## src/rtl/collision_score.sv

```systemverilog
// Bird/pipe collision detection, game-state FSM and pass scoring for a flappy-style game.
// Define COLLISION_SCORE_HIGH_SCORE_EN to keep a high-score register across games.
module collision_score #(
  parameter int BIRD_W     = 20,
  parameter int BIRD_H     = 20,
  parameter int PIPE_W     = 60,
  parameter int GAP_H      = 150,
  parameter int SCREEN_H   = 480,
  parameter int HIT_FRAMES = 30,
  parameter int SCORE_MAX  = 999
) (
  input  logic        clk,
  input  logic        rst_n,
  input  logic        frame_tick,
  input  logic        start,
  input  logic [10:0] bird_x,
  input  logic [9:0]  bird_y,
  input  logic [10:0] pipe_x,
  input  logic [9:0]  pipe_y,
  output logic        pipe_init,
  output logic [1:0]  state,
  output logic        collision,
  output logic [9:0]  score,
  output logic [9:0]  high_score
);

  typedef enum logic [1:0] {
    S_IDLE = 2'd0,
    S_PLAY = 2'd1,
    S_HIT  = 2'd2,
    S_OVER = 2'd3
  } state_t;

  localparam int HCNT_W = $clog2(HIT_FRAMES + 1);

  state_t              r_state;
  state_t              w_next;
  logic                r_collision;
  logic [9:0]          r_score;
  logic [HCNT_W-1:0]   r_hit_cnt;
  logic                r_armed;
  logic                r_first_play;
  logic                r_start_seen;
  logic [10:0]         r_prev_px;

  // Geometry is widened by one bit so edge sums never wrap.
  logic [11:0] w_bird_r;
  logic [11:0] w_pipe_r;
  logic [10:0] w_bird_b;
  logic [10:0] w_gap_top;
  logic        w_ovl_x;
  logic        w_ovl_y;
  logic        w_floor;
  logic        w_hit;
  logic        w_passed;
  logic        w_wrap;
  logic        w_fire;

  assign w_bird_r  = {1'b0, bird_x} + 12'(BIRD_W);
  assign w_pipe_r  = {1'b0, pipe_x} + 12'(PIPE_W);
  assign w_bird_b  = {1'b0, bird_y} + 11'(BIRD_H);
  assign w_gap_top = {1'b0, pipe_y} - 11'(GAP_H);

  assign w_ovl_x = (w_bird_r > {1'b0, pipe_x}) && ({1'b0, bird_x} < w_pipe_r);
  assign w_ovl_y = (({1'b0, pipe_y} >= 11'(GAP_H)) && ({1'b0, bird_y} < w_gap_top)) ||
                   (w_bird_b > {1'b0, pipe_y});
  assign w_floor = (w_bird_b >= 11'(SCREEN_H));
  assign w_hit   = (w_ovl_x && w_ovl_y) || w_floor;

  assign w_passed = (w_pipe_r < {1'b0, bird_x});
  assign w_wrap   = (pipe_x > r_prev_px);
  assign w_fire   = r_armed && w_passed && !w_hit;

  always_comb begin
    w_next = r_state;
    case (r_state)
      S_IDLE: if (start) w_next = S_PLAY;
      S_PLAY: if (frame_tick && w_hit) w_next = S_HIT;
      S_HIT:  if (frame_tick && (r_hit_cnt == HCNT_W'(HIT_FRAMES - 1))) w_next = S_OVER;
      S_OVER: if (frame_tick && !start && r_start_seen) w_next = S_IDLE;
      default: w_next = S_IDLE;
    endcase
  end

  always_ff @(posedge clk or negedge rst_n) begin
    if (!rst_n) begin
      r_state      <= S_IDLE;
      r_collision  <= 1'b0;
      r_score      <= '0;
      r_hit_cnt    <= '0;
      r_armed      <= 1'b1;
      r_first_play <= 1'b0;
      r_start_seen <= 1'b0;
    end else begin
      r_state      <= w_next;
      r_first_play <= (r_state == S_IDLE) && (w_next == S_PLAY);
      case (r_state)
        S_IDLE: if (start) begin
          r_score     <= '0;
          r_armed     <= 1'b1;
          r_collision <= 1'b0;
          r_hit_cnt   <= '0;
        end
        S_PLAY: if (frame_tick) begin
          r_collision <= w_hit;
          if (w_fire && (r_score < 10'(SCORE_MAX))) r_score <= r_score + 10'd1;
          // A pipe that jumped right has wrapped and deserves a fresh pass.
          r_armed <= (r_armed && !w_fire) || !w_passed || w_wrap;
        end
        S_HIT: if (frame_tick) begin
          r_hit_cnt <= (w_next == S_OVER) ? '0 : r_hit_cnt + 1'b1;
        end
        S_OVER: begin
          if (start) r_start_seen <= 1'b1;
          if (w_next == S_IDLE) begin
            r_collision  <= 1'b0;
            r_start_seen <= 1'b0;
          end
        end
        default: ;
      endcase
    end
  end

  always_ff @(posedge clk) begin
    if (frame_tick) r_prev_px <= pipe_x;
  end

`ifdef COLLISION_SCORE_HIGH_SCORE_EN
  logic [9:0] r_high;
  always_ff @(posedge clk or negedge rst_n) begin
    if (!rst_n) begin
      r_high <= '0;
    end else if ((r_state == S_HIT) && (w_next == S_OVER) && (r_score > r_high)) begin
      r_high <= r_score;
    end
  end
  assign high_score = r_high;
`else
  assign high_score = '0;
`endif

  assign pipe_init = (r_state == S_IDLE) || (r_state == S_OVER) || r_first_play;
  assign state     = r_state;
  assign collision = r_collision;
  assign score     = r_score;

endmodule

```

## config.mk

```make
export PLATFORM = asap7
export DESIGN_NAME = collision_score
export DESIGN_NICKNAME = d
export VERILOG_FILES = /design/src/rtl/collision_score.sv
export SDC_FILE = /design/constraint.sdc
export NUM_CORES = 1
export LEC_CHECK = 0
export ABC_AREA = 1
export BUFFER_PORTS_ARGS = -buffer_cell BUFx2_ASAP7_75t_R
export CORE_ASPECT_RATIO = 1.1
export CORE_MARGIN = 0.75
export CORE_UTILIZATION = 60
export CORNER = BC
export CTS_CLUSTER_DIAMETER = 40
export DETAILED_ROUTE_END_ITERATION = 16
export PLACE_DENSITY = 0.86
export SETUP_SLACK_MARGIN = 15.0
export SLEW_MARGIN = 10
export SYNTH_ARGS = -nofsm -noshare
export SYNTH_HDL_FRONTEND = slang
export SYNTH_SLANG_ARGS = --single-unit
```

## constraint.sdc

```tcl
# times in ps, capacitances in fF
create_clock -name clk -period 460 [get_ports clk]
set_input_delay 69 -clock clk [delete_from_list [all_inputs] [get_ports clk]]
set_output_delay 69 -clock clk [all_outputs]
set_load 1 [all_outputs]
```

# ---- Word level (Yosys, flattened, before mapping)
# Cells that the tools add are included.
dict set report op_classes {
  addsub 6
  reduce_logical 33
  n_eq_ne 11
  magnitude_cmp 9
  mux 21
}
# op count
set ops {}
lappend ops {{two-way mux 10 bit} 3}
lappend ops {{one-hot mux 10 bit (2 select lines)} 1}
lappend ops {{two-way mux 5 bit} 3}
lappend ops {{adder 11 x 5 -> 12 bit (second input constant)} 1}
lappend ops {{adder 11 x 6 -> 12 bit (second input constant)} 1}
lappend ops {{greater-than comparator 12 x 11 -> 1 bit} 1}
lappend ops {{logical AND 1 bit} 12}
lappend ops {{< comparator 11 x 12 -> 1 bit} 1}
lappend ops {{< comparator 12 x 11 -> 1 bit} 1}
lappend ops {{adder 10 x 5 -> 11 bit (second input constant)} 1}
lappend ops {{>= comparator 11 x 9 -> 1 bit (second input constant)} 1}
lappend ops {{greater-than comparator 11 x 10 -> 1 bit} 1}
lappend ops {{greater-than comparator 11 bit} 1}
lappend ops {{< comparator 10 x 11 -> 1 bit} 1}
lappend ops {{subtractor 10 x 8 -> 11 bit (second input constant)} 1}
lappend ops {{adder 10 x 1 -> 10 bit (second input constant)} 1}
lappend ops {{>= comparator 10 x 8 -> 1 bit (second input constant)} 1}
lappend ops {{< comparator 10 bit (second input constant)} 1}
lappend ops {{!= test 2 bit (second input constant)} 5}
lappend ops {{one-hot mux 5 bit (2 select lines)} 1}
lappend ops {{two-way mux 2 bit} 4}
lappend ops {{one-hot mux 2 bit (4 select lines)} 1}
lappend ops {{AND reduction 4 bit} 2}
lappend ops {{== test 2 bit (second input constant)} 3}
lappend ops {{other kinds (13)} 31}
dict set report totals {
  input_bits 46
  wordCells 88
  register_bits 32
}

# ---- Longest topological paths before layout
dict set report depth {
  depth_word 14
  mapped_depth 19
  depth_no_buf 18
}

# ---- Worst setup path after synthesis
# OpenSTA, ideal clock, no wires.
dict set report synth_path {
  kind {in2reg}
  startpoint {input port bird_x[2]}
  endpoint {register r_score[2] (netlist: score[2])}
  arrival_time_ps 347.3
  setup_slack_ps 97.7
  n_path_buf 1
  cell_stages 19
  setup_time_ps 15.0
  required_time_ps 445.0
  path_cell_list {AOI21x1 INVx2 NAND2x1 NOR2x1 FAx1 INVx1 OAI21x1 INVx1 OAI21x1 NOR2x1 NAND3x1 OAI21x1 NOR2x1 NAND2x1 OAI21x1 OAI21x1 BUFx12f NAND3x2 NAND2x2}
}
dict set report synth_via {
  elab_chain_cells 10
}
# element line_no
set synth_rtl {}
lappend synth_rtl {{start: declaration} 16} ;# input logic [10:0] bird_x,
lappend synth_rtl {{adder 11 x 5 -> 12 bit} 59} ;# assign w_bird_r = {1'b0, bird_x} + 12'(BIRD_W);
lappend synth_rtl {{greater-than comparator 12 x 11 -> 1 bit} 64} ;# assign w_ovl_x = (w_bird_r > {1'b0, pipe_x}) && ({1'b0, bird_x} < w_pipe_r);
lappend synth_rtl {{logical AND 1 bit} 64}
lappend synth_rtl {{logical AND 1 bit} 68} ;# assign w_hit = (w_ovl_x && w_ovl_y) || w_floor;
lappend synth_rtl {{logical OR 1 bit} 68}
lappend synth_rtl {{logical NOT 1 bit} 72} ;# assign w_fire = r_armed && w_passed && !w_hit;
lappend synth_rtl {{logical AND 1 bit *} 72}
lappend synth_rtl {{logical AND 1 bit *} 106} ;# if (w_fire && (r_score < 10'(SCORE_MAX))) r_score <= r_score + 10'd1;
lappend synth_rtl {{!= test 2 bit (no line) *} --}
lappend synth_rtl {{AND reduction 4 bit (no line) *} --}
lappend synth_rtl {{end signal: assignment} 106}
lappend synth_rtl {{end: declaration} 39} ;# logic [9:0] r_score;
# Mark *: on every way between the ends. The rest lies on a longest branch, timed or not.
# A chain may end at the register's enable or synchronous reset.

# ---- Worst setup path after layout
dict set report layout_path {
  startpoint {input port bird_x[3]}
  endpoint {register r_score[8] (netlist: score[8])}
}
# The elaborated chain is that of the path after synthesis.

==> flow_summary.json <==
{
  "cts_hold_buf": 0,
  "crit_start": "bird_x[3]",
  "ys_warn_count": 1,
  "pin_count": 70,
  "tightestPinTransition_ps": 93.13,
  "cts_resized": 0,
  "seq_area_frac_synth_pct": 15.74,
  "setup.worst_path.end_class": "flop",
  "clk_pin_slew_worst_paths_ps": 17,
  "reg2regPathDepth": 7,
  "cts_tree": "done",
  "synth_top_cell_by_area": "DFFASRHQNx1",
  "crit_fanout": 10,
  "relSlewSlack_pct": 70.90,
  "grt_pass1_vias": 4907,
  "wl_m2_microns": 419,
  "startpoint_type": "primary input",
  "final_area_sq_um": 76.89,
  "final_cells": 780,
  "synth_area_sq_um": 70.95,
  "tns_ps": 0,
  "drc_errors": 0,
  "dpl-instance-area_sq_um": 76.05,
  "row_count": 42,
  "core-area_sq_um": 117.0,
  "hold_viol": 0,
  "fin_crit_ps": 375.3,
  "cp_data_arrival_time_ps": 403,
  "numCtsBuffers": 5,
  "initial_core_util_pct": 60.66,
  "post-route-period-util_pct": 81.59,
  "worst_ep_required_time_ps": 487,
  "port_buffers": 59,
  "drv_slew": 0,
  "setup_viol": 0,
  "status": "complete, no violations",
  "synth_area_leaders": "DFFASRHQNx1, NAND2x1, NOR2x1, OAI21x1, XOR2x2",
  "post-synth-top-area-fraction_pct": 11.22,
  "dp_hpwl_microns": 1006,
  "reg2reg_slack_ps": 202,
  "avgSynthCellArea_sq_um": 0.1126,
  "ys_types": 42,
  "critPathKind": "primary input to flop",
  "power_uw": 601.2,
  "overflow": 0,
  "synth_seq_cells": 32,
  "wl_m4_microns": 80,
  "fin_skew_ps": 2.590,
  "ant_nets": 0,
  "drv_cap": 0,
  "r2r-start": "state[1]",
  "die_h_microns": 12.90,
  "grt_max_degree": 27,
  "grt_pass1_wl_microns": 2015,
  "wl_microns": 1150,
  "wl_m3_microns": 626,
  "power.density_mw_per_mm2": 7818,
  "clock-sinks": 32,
  "drive_above_1_share_pct": 29.31,
  "place.gp.congestion": 0.5545,
  "vias_per_cell": 6.299,
  "leakage_nw": 45.26,
  "pre_cts_ws_ps": 44.28,
  "grt_usage_pct": 9.788,
  "fp.dieArea_sq_um": 153.1,
  "die_w_microns": 11.87,
  "clock_path_buffers": 2,
  "synthToLayoutAreaGrowth_pct": 8.385,
  "min-delay-path-class": "primary input to asynchronous set/reset pin",
  "fmax_ghz": 2.664,
  "syn_inst": 630,
  "cts_max_level": 2,
  "via_count": 4913,
  "post-cts-setup-buffers": 0,
  "wl_per_cell_microns": 1.474,
  "rsz0062_at_grt": "no",
  "final.setup.worst_slack_ps": 84.68,
  "root_buffer": "BUFx4",
  "reg2reg_to": "score[5]",
  "place_inst": 772,
  "insertion_delay_ps": 42,
  "antennaDiodeCount": 0,
  "drt_pass1_iterations": 4,
  "fin_nets": 742,
  "drt_iter0_markers": 84,
  "ir_drop_mv": 6.371
}
## synthesized netlist by cell type, drive strengths merged
cell type and number:
OR2 7, MAJ 7, TIELO 1, AO21 33
OR4 1, DFFASRHQN 21, AND3 17, DFFHQN 11
AND4 1, AND2 21, AO22 1, BUF 31
AOI22 3, OAI21 48, OR3 1, NAND2 92
AND5 4, XOR2 36, OA21 18, NAND3 27
AOI21 38, TIEHI 1, XNOR2 3, OAI22 1
INV 113, OA211 2, OA22 1, FA 1
NOR3 9, NOR2 80
## cell usage in the layout, fill, tap and decap left out, types with 3 or more instances in the layout
cell type,n
AOI21x1,38
AOI22x1,3
OAI21x1,48
TIEHIx1,21
TIELOx1,10
NAND2x1,77
NOR2x2,7
AND3x1,17
NOR2x1,73
AND2x2,20
AO21x1,33
NOR3x1,9
BUFx2,60
INVx1,103
DFFASRHQNx1,21
OA21x2,18
XOR2x2,34
BUFx4,5
DFFHQNx1,11
AND5x1,4
OR2x2,6
XNOR2x2,3
MAJx2,7
NAND3x2,11
NAND3x1,16
NAND2x2,15
INVx2,9
## worst max-delay path: stages
cell and delay (ps):
BUFx2 16, AOI21x1 20, INVx2 21, NAND2x1 16, NOR2x1 18, FAx1 43
INVx1 12, OAI21x1 15, INVx1 17, OAI21x1 11, NOR2x1 18, NAND3x1 11
OAI21x1 8, NOR2x1 9, NAND2x1 9, OAI21x1 11, OAI21x1 10, BUFx3 38
NAND3x2 13, NAND2x2 9
## where the power goes
group,switching [mW],total (mW),internal [mW]
registers,0.0234,0.140,0.117
clock network,0.0384,0.0782,0.0398
logic,0.241,0.383,0.142
total,0.302,0.601,0.299
## stage by stage
stage | hold WS [ps] | utilization, %
5_1_grt | 35.76 | 65.74
2_1_floorplan | 43.21 | -
3_3_place_gp | 45.77 | 65.02
3_5_place_dp | 46.63 | 65.02
4_1_cts | 35.51 | 65.74
6_report | 35.05 | 65.74
## state kept, by name, summed over array words and instances (netlist names)
name and count:
r_prev_px 11, r_start_seen 1, score 10, state 2
r_hit_cnt 5, r_armed 1, collision 1, r_first_play 1
## area by class of cell
type                            count  area (sq um)
Timing Repair Buffer               60         4.389
Multi-Input combinational cell    452         51.58
Inverter                          113         5.103
Clock buffer                        7        0.7582
Sequential cell                    32         11.17
Clock inverter                      1       0.08748
Tap cell                           84         2.449
Fill cell                         639         40.07
Tie cell                           31         1.356
## kinds of logic (layout without fill, tap and decap cells)
| group | count (synthesis) | count (layout) | share of synthesized area, % |
|---|---|---|---|
| simple gates | 260 | 260 | 39.93 |
| compound gates | 145 | 145 | 22.34 |
| buf+inv | 144 | 181 | 11.43 |
| xor+xnor | 39 | 39 | 8.857 |
| flops | 32 | 32 | 15.74 |
| fa+ha+maj | 8 | 8 | 1.582 |
| other cells | 2 | 31 | 0.1233 |
## worst max-delay path by stage
stage               slack (ps)        to
finish                      85  score[8]
global route                68  score[4]
CTS                         87  score[1]
detailed placement          44  score[5]
global placement            52  score[6]
floorplan                   98  score[2]
## per-layer routing
layer | share of wire [%] | vias up | GRT usage (%)
M1 | - | 2057 | -
M2 | 36 | 2606 | 21.31
M3 | 54 | 212 | 22.25
M4 | 7.0 | 38 | 1.839
M5 | 2.1 | 0 | 1.447
M6 | 0 | 0 | 0
M7 | 0 | - | 0
(Power assumes the default switching activity.)
